This run uses the ASAP7 PDK with modified .lib files. The gates' delay, capacitance and power values were changed, so the results differ from those of the original ASAP7. The other PDK files (.lef, .gds, wire RC) are unchanged.

## config.mk

```make
export PLATFORM = asap7
export DESIGN_NAME = systolic_skew_feeder
export DESIGN_NICKNAME = d
export VERILOG_FILES = /design/src/rtl/systolic_skew_feeder.sv
export SDC_FILE = /design/constraint.sdc
export NUM_CORES = 1
export LEC_CHECK = 0
export BUFFER_PORTS_ARGS = -buffer_cell BUFx3_ASAP7_75t_R
export CORE_MARGIN = 1
export CORE_UTILIZATION = 50
export CORNER = WC
export CTS_CLUSTER_DIAMETER = 40
export DETAILED_ROUTE_END_ITERATION = 6
export GPL_TIMING_DRIVEN = 0
export PLACE_DENSITY = 0.79
export SYNTH_ARGS = -nofsm -noshare
export SYNTH_HDL_FRONTEND = slang
export SYNTH_SLANG_ARGS = --single-unit
export WC_NLDM_LIB_FILES = /design/modified/asap7sc7p5t_AO_RVT_SS_nldm_211120.lib /design/modified/asap7sc7p5t_INVBUF_RVT_SS_nldm_220122.lib /design/modified/asap7sc7p5t_OA_RVT_SS_nldm_211120.lib /design/modified/asap7sc7p5t_SIMPLE_RVT_SS_nldm_211120.lib /design/modified/asap7sc7p5t_SEQ_RVT_SS_nldm_220123.lib
```

## constraint.sdc

```tcl
# times in ps, capacitances in fF
create_clock -name clk -period 890 [get_ports clk]
set_input_delay 89 -clock clk [delete_from_list [all_inputs] [get_ports clk]]
set_output_delay 89 -clock clk [all_outputs]
set_load 0.5 [all_outputs]
```

## src/rtl/systolic_skew_feeder.sv

```systemverilog
// Skewed operand feeder and tile sequencer for an N x N MAC array.
// Optional stall counter output: define FEEDER_STALL_CNT_EN.
module systolic_skew_feeder #(
  parameter int N            = 4,
  parameter int bit_width    = 8,
  parameter int DRAIN_CYCLES = 8
) (
  input  logic                   clk,
  input  logic                   reset,
  input  logic                   in_valid,
  output logic                   in_ready,
  input  logic                   in_last,
  input  logic [N*bit_width-1:0] in_data,
  input  logic [N*bit_width-1:0] in_wt,
  output logic [N*bit_width-1:0] data_out,
  output logic [N*bit_width-1:0] wt_out,
  output logic [N-1:0]           lane_valid,
  output logic                   acc_clear,
  output logic                   busy,
`ifdef FEEDER_STALL_CNT_EN
  output logic [15:0]            stall_cnt,
`endif
  output logic                   tile_done
);

  localparam int DRAIN_LOAD = N - 1 + DRAIN_CYCLES;
  localparam int CW = $clog2(DRAIN_LOAD + 1);

  typedef enum logic [1:0] {
    IDLE,
    STREAM,
    DRAIN,
    DONE
  } state_t;

  state_t          state;
  logic [CW-1:0]   drain_cnt;
  logic            accept;

  assign in_ready  = (state == IDLE) || (state == STREAM);
  assign accept    = in_valid && in_ready && !reset;
  assign acc_clear = accept && (state == IDLE);

  // Tile sequencer: stream beats, flush the skew and array, pulse done.
  always_ff @(posedge clk) begin
    if (reset) begin
      state     <= IDLE;
      drain_cnt <= '0;
      busy      <= 1'b0;
      tile_done <= 1'b0;
    end else begin
      tile_done <= 1'b0;
      unique case (state)
        IDLE: begin
          if (accept) begin
            busy <= 1'b1;
            if (in_last) begin
              state     <= DRAIN;
              drain_cnt <= CW'(DRAIN_LOAD);
            end else begin
              state <= STREAM;
            end
          end
        end
        STREAM: begin
          if (accept && in_last) begin
            state     <= DRAIN;
            drain_cnt <= CW'(DRAIN_LOAD);
          end
        end
        DRAIN: begin
          if (drain_cnt != '0) begin
            drain_cnt <= drain_cnt - 1'b1;
          end
          if (drain_cnt <= CW'(1)) begin
            state     <= DONE;
            tile_done <= 1'b1;
          end
        end
        DONE: begin
          state <= IDLE;
          busy  <= 1'b0;
        end
      endcase
    end
  end

  for (genvar i = 0; i < N; i++) begin : g_lane
    logic [bit_width-1:0] dq [i+1];
    logic [bit_width-1:0] wq [i+1];
    logic                 vq [i+1];

    // Lane i delay line of 1+i stages; idle cycles inject zero bubbles.
    always_ff @(posedge clk) begin
      if (reset) begin
        for (int j = 0; j <= i; j++) begin
          dq[j] <= '0;
          wq[j] <= '0;
          vq[j] <= 1'b0;
        end
      end else begin
        dq[0] <= accept ? in_data[i*bit_width +: bit_width] : '0;
        wq[0] <= accept ? in_wt[i*bit_width +: bit_width] : '0;
        vq[0] <= accept;
        for (int j = 1; j <= i; j++) begin
          dq[j] <= dq[j-1];
          wq[j] <= wq[j-1];
          vq[j] <= vq[j-1];
        end
      end
    end

    assign data_out[i*bit_width +: bit_width] = dq[i];
    assign wt_out[i*bit_width +: bit_width]   = wq[i];
    assign lane_valid[i]                      = vq[i];
  end

`ifdef FEEDER_STALL_CNT_EN
  // Count input starvation while streaming; saturating, held until next tile.
  always_ff @(posedge clk) begin
    if (reset) begin
      stall_cnt <= '0;
    end else if (acc_clear) begin
      stall_cnt <= '0;
    end else if (state == STREAM && !in_valid &&
                 stall_cnt != 16'hFFFF) begin
      stall_cnt <= stall_cnt + 16'd1;
    end
  end
`endif

endmodule

```

## asap7_excerpts/config.mk

```make
# Some lines of asap7/config.mk
# A value set with ?= is a default, which the design's own settings replace.
export DONT_USE_CELLS          = *x1p*_ASAP7* *xp*_ASAP7*
export DONT_USE_CELLS          += SDF* ICG*
export PLACE_DENSITY ?= 0.60
export MIN_ROUTING_LAYER       ?= M2
export MIN_CLK_ROUTING_LAYER   ?= M4
export MAX_ROUTING_LAYER       ?= M7
```

## asap7_excerpts/tech.lef

```lef
# Some lines of asap7/lef/asap7_tech_1x_201209.lef
LAYER M2
  TYPE ROUTING ;
  DIRECTION HORIZONTAL ;
  WIDTH 0.018 ;
  PITCH 0.045 0.036 ;
END M2
LAYER M3
  TYPE ROUTING ;
  DIRECTION VERTICAL ;
  PITCH 0.036 ;
  WIDTH 0.018 ;
END M3
LAYER M4
  TYPE ROUTING ;
  DIRECTION HORIZONTAL ;
  PITCH 0.048 ;
  WIDTH 0.024 ;
END M4
LAYER M5
  TYPE ROUTING ;
  DIRECTION VERTICAL ;
  PITCH 0.048 ;
  WIDTH 0.024 ;
END M5
LAYER M6
  TYPE ROUTING ;
  DIRECTION HORIZONTAL ;
  PITCH 0.064 ;
  WIDTH 0.032 ;
END M6
LAYER M7
  TYPE ROUTING ;
  DIRECTION VERTICAL ;
  PITCH 0.064 ;
  WIDTH 0.032 ;
  TYPE ROUTING ;
  DIRECTION VERTICAL ;
END M7
# Some lines of asap7/lef/asap7sc7p5t_28_R_1x_220121a.lef
SITE asap7sc7p5t
  CLASS CORE ;
  SIZE 0.054 BY 0.270 ;
END asap7sc7p5t
```

## asap7_excerpts/setRC.tcl

```tcl
# Some lines of asap7/setRC.tcl
# kohm/um and fF/um, for estimates until the routed wires are extracted.
set_layer_rc -layer M2 -resistance 4.62311E-02 -capacitance 1.84542E-01
set_layer_rc -layer M3 -resistance 3.63251E-02 -capacitance 1.53955E-01
set_layer_rc -layer M4 -resistance 2.03083E-02 -capacitance 1.89434E-01
set_layer_rc -layer M5 -resistance 1.93005E-02 -capacitance 1.71593E-01
set_layer_rc -layer M6 -resistance 1.18619E-02 -capacitance 1.76146E-01
set_layer_rc -layer M7 -resistance 1.25311E-02 -capacitance 1.47030E-01
set_wire_rc -signal -resistance 3.23151E-02 -capacitance 1.73323E-01
set_wire_rc -clock -resistance 5.13971E-02 -capacitance 1.44549E-01
```

## asap7_excerpts/modified/cells.lib

```liberty
/* modified .lib (not the original values) */
/* Excerpt of the modified library that the flow read. It holds, for a selection of cell families,
   the type with the most instances after synthesis. It also covers part of the worst setup path
   after synthesis. Some of that path's arcs have their delay table, with only the index points near
   the path's slews and loads. Further tables are examples, with their first few index points only.
   Units and nominal conditions, the same in each file, are given once. Everything else is left out.
   */
/* /design/modified/asap7sc7p5t_AO_RVT_SS_nldm_211120.lib (modified) */
library (asap7sc7p5t_AO_RVT_SS_nldm_211120) {
  delay_model : table_lookup;
  capacitive_load_unit (1,ff);
  leakage_power_unit : "1pW";
  time_unit : "1ps";
  voltage_unit : "1V";
  nom_voltage : 0.63;
  lu_table_template (delay_template_7x7_x1) {
    variable_1 : input_net_transition;
    variable_2 : total_output_net_capacitance;
  }
  cell (AO21x1_ASAP7_75t_R) {
    area : 0.08748;
    leakage_power () {
      value : 2201.89;
    }
    pin (Y) {
      direction : output;
      function : "(A1 * A2) + (B)";
      timing () {
        related_pin : "A1";
        timing_sense : positive_unate;
        timing_type : combinational;
        cell_rise (delay_template_7x7_x1) {
          index_1 ("5, 10");
          index_2 ("0.72, 1.44");
          values ( \
            "35.3238, 42.8404", \
            "37.1314, 44.6525" \
          );
        }
      }
    }
    pin (A1) {
      direction : input;
      capacitance : 0.514506;
      rise_capacitance : 0.514506;
      fall_capacitance : 0.50706;
    }
    pin (A2) {
      direction : input;
      capacitance : 0.528252;
      rise_capacitance : 0.528014;
      fall_capacitance : 0.528252;
    }
    pin (B) {
      direction : input;
      capacitance : 0.529141;
      rise_capacitance : 0.525341;
      fall_capacitance : 0.529141;
    }
  }
}
/* /design/modified/asap7sc7p5t_INVBUF_RVT_SS_nldm_220122.lib (modified) */
library (asap7sc7p5t_INVBUF_RVT_SS_nldm_211120) {
  lu_table_template (delay_template_7x7_x1) {
    variable_1 : input_net_transition;
    variable_2 : total_output_net_capacitance;
  }
  cell (BUFx2_ASAP7_75t_R) {
    area : 0.0729;
    leakage_power () {
      value : 2904.29;
    }
    pin (Y) {
      direction : output;
      function : "A";
      timing () {
        related_pin : "A";
        timing_sense : positive_unate;
        timing_type : combinational;
        cell_rise (delay_template_7x7_x1) {
          index_1 ("20, 40, 80");
          index_2 ("2.88, 5.76, 11.52, 23.04");
          values ( \
            "36.5772, 46.6335, 66.0712, 104.552", \
            "43.6757, 53.7414, 73.0918, 111.583", \
            "54.43, 64.6275, 84.1144, 122.479" \
          );
        }
      }
    }
    pin (A) {
      direction : input;
      capacitance : 0.78001;
      rise_capacitance : 0.78001;
      fall_capacitance : 0.779818;
    }
  }
  cell (INVx1_ASAP7_75t_R) {
    area : 0.04374;
    leakage_power () {
      value : 742.516;
    }
    pin (Y) {
      direction : output;
      function : "!A";
      timing () {
        related_pin : "A";
        timing_sense : negative_unate;
        timing_type : combinational;
        cell_rise (delay_template_7x7_x1) {
          index_1 ("5, 10");
          index_2 ("0.72, 1.44, 2.88");
          values ( \
            "18.3817, 27.0531, 44.1756", \
            "21.6552, 30.3864, 47.5285" \
          );
        }
      }
    }
    pin (A) {
      direction : input;
      capacitance : 0.752396;
      rise_capacitance : 0.752396;
      fall_capacitance : 0.751546;
    }
  }
}
/* /design/modified/asap7sc7p5t_OA_RVT_SS_nldm_211120.lib (modified) */
library (asap7sc7p5t_OA_RVT_SS_nldm_211120) {
  lu_table_template (delay_template_7x7_x1) {
    variable_1 : input_net_transition;
    variable_2 : total_output_net_capacitance;
  }
  cell (OA21x2_ASAP7_75t_R) {
    area : 0.10206;
    leakage_power () {
      value : 4242.66;
    }
    pin (Y) {
      direction : output;
      function : "(A1 * B) + (A2 * B)";
      timing () {
        related_pin : "A1";
        timing_sense : positive_unate;
        timing_type : combinational;
        cell_rise (delay_template_7x7_x1) {
          index_1 ("5, 10, 20");
          index_2 ("1.44, 2.88, 5.76");
          values ( \
            "46.8058, 55.7992, 71.4962", \
            "49.179, 58.1848, 73.8869", \
            "54.5301, 63.493, 79.207" \
          );
        }
      }
    }
    pin (A1) {
      direction : input;
      capacitance : 0.610476;
      rise_capacitance : 0.604914;
      fall_capacitance : 0.610476;
    }
    pin (A2) {
      direction : input;
      capacitance : 0.64608;
      rise_capacitance : 0.64608;
      fall_capacitance : 0.645153;
    }
    pin (B) {
      direction : input;
      capacitance : 0.632614;
      rise_capacitance : 0.632614;
      fall_capacitance : 0.625401;
    }
  }
}
/* /design/modified/asap7sc7p5t_SIMPLE_RVT_SS_nldm_211120.lib (modified) */
library (asap7sc7p5t_SIMPLE_RVT_SS_nldm_211120) {
  lu_table_template (delay_template_7x7_x1) {
    variable_1 : input_net_transition;
    variable_2 : total_output_net_capacitance;
  }
  power_lut_template (power_template_7x7_x1) {
    variable_1 : input_transition_time;
    variable_2 : total_output_net_capacitance;
  }
  cell (AND2x4_ASAP7_75t_R) {
    area : 0.1458;
    pin (Y) {
      direction : output;
      function : "(A * B)";
      timing () {
        related_pin : "A";
        timing_sense : positive_unate;
        timing_type : combinational;
        cell_rise (delay_template_7x7_x1) {
          index_1 ("40, 80, 160");
          index_2 ("2.88, 5.76");
          values ( \
            "37.6631, 43.5028", \
            "45.2482, 51.2755", \
            "55.9265, 62.2411" \
          );
        }
      }
    }
    pin (A) {
      direction : input;
      capacitance : 1.03857;
      rise_capacitance : 1.03857;
      fall_capacitance : 1.01726;
    }
    pin (B) {
      direction : input;
      capacitance : 0.997212;
      rise_capacitance : 0.996624;
      fall_capacitance : 0.997212;
    }
  }
  cell (AND3x1_ASAP7_75t_R) {
    area : 0.08748;
    leakage_power () {
      value : 2442.64;
    }
    pin (Y) {
      direction : output;
      function : "(A * B * C)";
      timing () {
        related_pin : "C";
        timing_sense : positive_unate;
        timing_type : combinational;
        cell_rise (delay_template_7x7_x1) {
          index_1 ("40, 80, 160");
          index_2 ("0.72, 1.44");
          values ( \
            "42.8832, 49.0118", \
            "49.2348, 55.5352", \
            "58.9359, 65.531" \
          );
        }
      }
      internal_power () {
        related_pin : "C";
        rise_power (power_template_7x7_x1) {
          index_1 ("5, 10");
          index_2 ("0.72, 1.44");
          values ( \
            "0.0541166, 0.0561276", \
            "0.0528251, 0.0547914" \
          );
        }
      }
    }
    pin (A) {
      direction : input;
      capacitance : 0.598048;
      rise_capacitance : 0.59628;
      fall_capacitance : 0.598048;
    }
    pin (B) {
      direction : input;
      capacitance : 0.557135;
      rise_capacitance : 0.557135;
      fall_capacitance : 0.547163;
    }
    pin (C) {
      direction : input;
      capacitance : 0.556274;
      rise_capacitance : 0.556274;
      fall_capacitance : 0.544374;
    }
  }
  cell (NAND2x1_ASAP7_75t_R) {
    area : 0.08748;
    leakage_power () {
      value : 1152.49;
    }
    pin (Y) {
      direction : output;
      function : "(!A) + (!B)";
      timing () {
        related_pin : "A";
        timing_sense : negative_unate;
        timing_type : combinational;
        cell_rise (delay_template_7x7_x1) {
          index_1 ("5, 10");
          index_2 ("0.72, 1.44");
          values ( \
            "15.7, 20.6783", \
            "17.4246, 22.4456" \
          );
        }
      }
    }
    pin (A) {
      direction : input;
      capacitance : 1.3781;
      rise_capacitance : 1.3781;
      fall_capacitance : 1.32971;
    }
    pin (B) {
      direction : input;
      capacitance : 1.37742;
      rise_capacitance : 1.37728;
      fall_capacitance : 1.37742;
    }
  }
  cell (NOR2x1_ASAP7_75t_R) {
    area : 0.08748;
    leakage_power () {
      value : 1339;
    }
    pin (Y) {
      direction : output;
      function : "(!A * !B)";
      timing () {
        related_pin : "A";
        timing_sense : negative_unate;
        timing_type : combinational;
        cell_rise (delay_template_7x7_x1) {
          index_1 ("5, 10, 20");
          index_2 ("0.72, 1.44");
          values ( \
            "13.3869, 17.851", \
            "14.9537, 19.4509", \
            "17.6661, 22.1969" \
          );
        }
      }
      internal_power () {
        related_pin : "B";
        rise_power (power_template_7x7_x1) {
          index_1 ("5, 10");
          index_2 ("0.72, 1.44, 2.88");
          values ( \
            "0.136088, 0.138068, 0.139156", \
            "0.132439, 0.134815, 0.136802" \
          );
        }
      }
    }
    pin (A) {
      direction : input;
      capacitance : 1.03423;
      rise_capacitance : 1.0044;
      fall_capacitance : 1.03423;
    }
    pin (B) {
      direction : input;
      capacitance : 1.05122;
      rise_capacitance : 1.05122;
      fall_capacitance : 1.04932;
    }
  }
  cell (OR3x1_ASAP7_75t_R) {
    area : 0.08748;
    leakage_power () {
      value : 1057.53;
    }
    pin (Y) {
      direction : output;
      function : "(A) + (B) + (C)";
      timing () {
        related_pin : "A";
        timing_sense : positive_unate;
        timing_type : combinational;
        cell_rise (delay_template_7x7_x1) {
          index_1 ("5, 10");
          index_2 ("0.72, 1.44");
          values ( \
            "27.3361, 34.2613", \
            "29.8143, 36.7736" \
          );
        }
      }
    }
    pin (A) {
      direction : input;
      capacitance : 0.801801;
      rise_capacitance : 0.801801;
      fall_capacitance : 0.800721;
    }
    pin (B) {
      direction : input;
      capacitance : 0.745918;
      rise_capacitance : 0.736291;
      fall_capacitance : 0.745918;
    }
    pin (C) {
      direction : input;
      capacitance : 0.746679;
      rise_capacitance : 0.733635;
      fall_capacitance : 0.746679;
    }
  }
}
/* /design/modified/asap7sc7p5t_SEQ_RVT_SS_nldm_220123.lib (modified) */
library (asap7sc7p5t_SEQ_RVT_SS_nldm_220123) {
  lu_table_template (delay_template_7x7) {
    variable_1 : input_net_transition;
    variable_2 : total_output_net_capacitance;
  }
  power_lut_template (passive_power_template_7x1) {
    variable_1 : input_transition_time;
  }
  cell (DFFHQNx1_ASAP7_75t_R) {
    area : 0.2916;
    leakage_power () {
      value : 3840.85;
    }
    pin (QN) {
      direction : output;
      function : "IQN";
      timing () {
        related_pin : "CLK";
        timing_sense : non_unate;
        timing_type : rising_edge;
        cell_rise (delay_template_7x7) {
          index_1 ("5, 10, 20");
          index_2 ("5.76, 11.52");
          values ( \
            "113.463, 152.602", \
            "115.321, 154.463", \
            "119.11, 158.244" \
          );
        }
      }
    }
    pin (CLK) {
      direction : input;
      capacitance : 0.535966;
      rise_capacitance : 0.53588;
      fall_capacitance : 0.535966;
      internal_power () {
        when : "(!D * !QN)";
        fall_power (passive_power_template_7x1) {
          index_1 ("5, 10");
          values ( \
            "0.306885, 0.305455" \
          );
        }
      }
    }
    pin (D) {
      direction : input;
      capacitance : 0.629671;
      rise_capacitance : 0.629671;
      fall_capacitance : 0.622388;
    }
    ff (IQN,IQNN) {
      clocked_on : "CLK";
      next_state : "!D";
    }
  }
}
```

The following results are with the modified .lib, not the original.
* The excerpt's cells in the synthesized netlist *
instances and area
  cell type                      number  area (um2)
  DFFHQNx1                       172     50.155
  NOR2x1                         101     8.835
  BUFx2                          77      5.613
  INVx1                          74      3.237
  AND3x1                         68      5.949
  NAND2x1                        4       0.350
  OA21x2                         3       0.306
  AO21x1                         3       0.262
  OR3x1                          3       0.262
  AND2x4                         1       0.146
  types not in the excerpt (11)  16      1.691
  total                          522     76.807

* Worst setup path after synthesis, arc by arc *
Ideal clock, no wire load.

launch
  path type = register -> output
  clock arrival at the launching flip-flop = 0.0 ps

arcs
  cell type  pins       edge in and out  input slew (ps)  output load (fF)  cell delay (ps)
  DFFHQNx1   CLK to QN  rise to rise     0.0              8.28              128.8
  AND2x4     A to Y     rise to rise     135.2            2.77              52.4
  BUFx2      A to Y     rise to rise     22.0             6.46              49.7
  BUFx2      A to Y     rise to rise     53.2             5.54              56.6
  AND3x1     C to Y     rise to rise     47.2             0.50              42.1

end of the path
  arrival = 329.5 ps
  required time = 801.0 ps
  slack = 471.5 ps

The following results are with the modified .lib, not the original.
==> results by group <==
Synth
  • Synth top area share: about 65%
  • Synthesized Nets: 590
  • Mapped Area: around 77 um^2
  • Yosys warnings: 4
  • Mean Syn Cell Area: 0.147 um^2
  • Yosys cell types: 21
  • Top cell type by total area after synthesis: DFFHQNx1
  • Post-Synthesis Cells: 522
  • Sequential area share after synthesis: 65.3%
  • Synth area leaders: DFFHQNx1 65%, NOR2x1 12%, AND3x1 7.7%, BUFx2 7.3%, INVx1 4.2%
  • Number of synthesized register bits: between 150 and 200

Timing
  • RSZ-0062 raised after global routing: false
  • Post-route clock skew: ~11 ps
  • Worst setup margin: 219 ps
  • Least-Margin Pin Slew: 168 ps
  • Final-report setup violation count: 0
  • Final Max Tran Viols: 0
  • Worst Hold Slack: ~12 ps
  • Slew margin rel.: 47.7%
  • Min Tclk post-route: 671 ps
  • Period Utilization, post-route: between 70% and 80%
  • Setup_tns: 0 ps
  • Fmax: 1.49 GHz
  • Final hold viol count: 0

Place
  • Inst Count DP: around 750
  • I/O Buffers: around 140
  • Pre-CTS WS: between 300 and 400 ps
  • HPWL after DPL: a little under 900 um
  • GPL Wtd Cong: roughly 0.57

Finish
  • Ratio of cells with drive above 1 in the final layout: 47.8%
  • Fill count: around 650
  • Post-layout util: 70.6%
  • Layout Area Growth over Synthesis: 38.2%
  • Non-filler instance count after layout: a little over 900
  • ANT cells: 0
  • Nets: around 880

Clock network
  • H-tree depth: 4
  • Bufs on Longest Clock Path: 2
  • CTS buffer count: 17
  • Clock slew at reported path FFs: 31 ps
  • CTS Sinks: about 170
  • Root buffer cell: BUFx4
  • Postcts setup bufs: 0
  • Skew-Pair Late Insertion Delay: 156 ps
  • CTS tree: built

Detailed routing
  • Pre-Repair DR Iteration Count: 3
  • Drt total wl: around 1300 um
  • DRC viols: 0
  • Vias: around 4900
  • WL/cell: about 1.5 um
  • Post-route ant nets: 0
  • Initial DRC count: 50
  • Vias per cell: 5.34

Die
  • Vert. Die Dim: 14.4 um
  • Die area: slightly above 200 um^2
  • IO Count: 140
  • Initial Util: between 50% and 60%
  • Die width: about 14 um
  • # rows: 45
  • Core box area: 150 um^2

Power and ir drop
  • Lkg Pwr: between 1500 and 2000 nW
  • VDD IR-drop max: between 0.9 and 1 mV
  • PwrDens: roughly 2700 nW/um^2

Worst setup path
  • Buf+Inv Stages, Crit Path: 3
  • Crit-path cells: AND2x4, BUFx2, BUFx2, AND3x1, BUFx3
  • Most used cell, CP: BUFx2
  • R2R Setup Slk: 444 ps
  • Critical path type: flip-flop to output pin
  • R2R depth: 4
  • Endpoint class of the critical path: output pin
  • Slowest cell on crit path: DFFHQNx1
  • Critical path fanouts, max: 10
  • R2r endpoint: drain_cnt[0]$_SDFFE_PP0P_
  • Cell family with most CP delay: buffers and inverters
  • Critical path startpoint category: flip-flop
  • RR Startpoint: state[1]$_SDFFE_PP0P_
  • CP peak stage delay: around 150 ps
  • Crit path DAT: 583 ps
  • WP data required: around 800 ps

Worst hold path
  • Hold depth: 4
  • WHS Endpoint: g_lane[1].dq[0][0]$_SDFF_PP0_
  • HP Class: primary input to flip-flop
  • HP Start: in_data[8]

GRT
  • Largest net degree at the start of global routing: 17
  • Vias in the first global route: ~5000
  • First-pass GRT wire length: 2190 um
  • Gr ovfl total: 0
  • Global Route Usage Sum: under 10%

Run status
  • Run status: completed

Job
  • Max Cap Viol: 0
cell usage after synthesis (all sizes together):
master	count
DFFHQN	172
NOR2	101
BUF	78
INV	76
AND3	68
AND2	4
AND4	4
AO21	4
NAND2	4
OA21	3
OR3	3
OR4	2
AO32	1
NAND3	1
OA211	1
how the worst max path moves through the flow:
| stage | start | endpoint | cells after the start |
|---|---|---|---|
| finish | state[1]$_SDFFE_PP0P_ | acc_clear | 5 |
| global placement | state[1]$_SDFFE_PP0P_ | acc_clear | 5 |
| floorplan | state[1]$_SDFFE_PP0P_ | acc_clear | 4 |
| detailed placement | state[1]$_SDFFE_PP0P_ | acc_clear | 5 |
| global route | state[1]$_SDFFE_PP0P_ | acc_clear | 5 |
| CTS | state[1]$_SDFFE_PP0P_ | acc_clear | 5 |
cell usage in the layout, fill, tap and decap left out, types with 2 or more instances in the layout:
| cell | n |
|---|---|
| DFFHQNx1 | 172 |
| AND3x1 | 68 |
| AND4x2 | 3 |
| INVx3 | 2 |
| AO21x1 | 3 |
| NOR2x1 | 101 |
| BUFx3 | 140 |
| INVx1 | 77 |
| INVx4 | 7 |
| OA21x2 | 3 |
| BUFx10 | 16 |
| AND2x2 | 3 |
| BUFx2 | 207 |
| NAND2x1 | 4 |
| OR4x2 | 2 |
| OR3x1 | 3 |
area by class of cell:
type | instances | area, um^2 | share of cell area (%)
tap | 90 | 2.62 | 2.47
timing repair buffer | 269 | 21.6 | 20.4
clock inverter | 13 | 1.27 | 1.20
inverter | 76 | 3.38 | 3.19
clock buffer | 19 | 3.78 | 3.56
multi-input combinational | 196 | 17.6 | 16.6
sequential | 172 | 50.2 | 47.3
buffer | 78 | 5.70 | 5.37
worst register-to-register path: cells and delay by family (launching register included):
kind | cells | stage delay [ps]
buf+inv | 1 | 64
flops | 1 | 151
simple gates | 1 | 40
compound gates | 2 | 179
timing repair:
action / CTS / global route
hold buffers: 130 / 0
resized for setup: 0 / 0
endpoints found under the hold margin: 65 / 0
registers in the layout, indices dropped and copies added, names as in the netlist:
signal / cells
g_lane.dq: 80
drain_cnt: 4
state: 2
busy: 1
tile_done: 1
g_lane.vq: 4
g_lane.wq: 80
where the power goes:
part           switching [W]  leakage (nW)  internal (W)  total (W)
Clock              0.0000812           137     0.0000428   0.000124
Sequential        0.00000332           550      0.000127   0.000131
Combinational      0.0000151          1220     0.0000116  0.0000280
through the flow:
step | cell area (um^2) | power, W
6_report | 106 | 0.000283
5_1_grt | 106 | 0.000292
4_1_cts | 106 | 0.000284
3_5_place_dp | 91.6 | 0.000157
3_3_place_gp | 91.6 | 0.000156
2_1_floorplan | 76.8 | 0.000148
routing by layer:
layer	vias up	track usage (%)	wire, um
M1	2095	-	-
M2	2427	14.2	430
M3	259	17.5	675
M4	90	4.70	145
M5	0	4.56	93
M6	0	0	0
M7	-	0	0
kinds of logic (layout without fill, tap and decap cells):
| logic type | Yosys count | after routing | synth area share, % |
|---|---|---|---|
| AO/OA/AOI/OAI | 9 | 9 | 1.20 |
| AND/OR/NAND/NOR | 187 | 187 | 21.7 |
| buffers and inverters | 154 | 455 | 11.8 |
| flip-flops | 172 | 172 | 65.3 |
(Power assumes the default switching activity.)
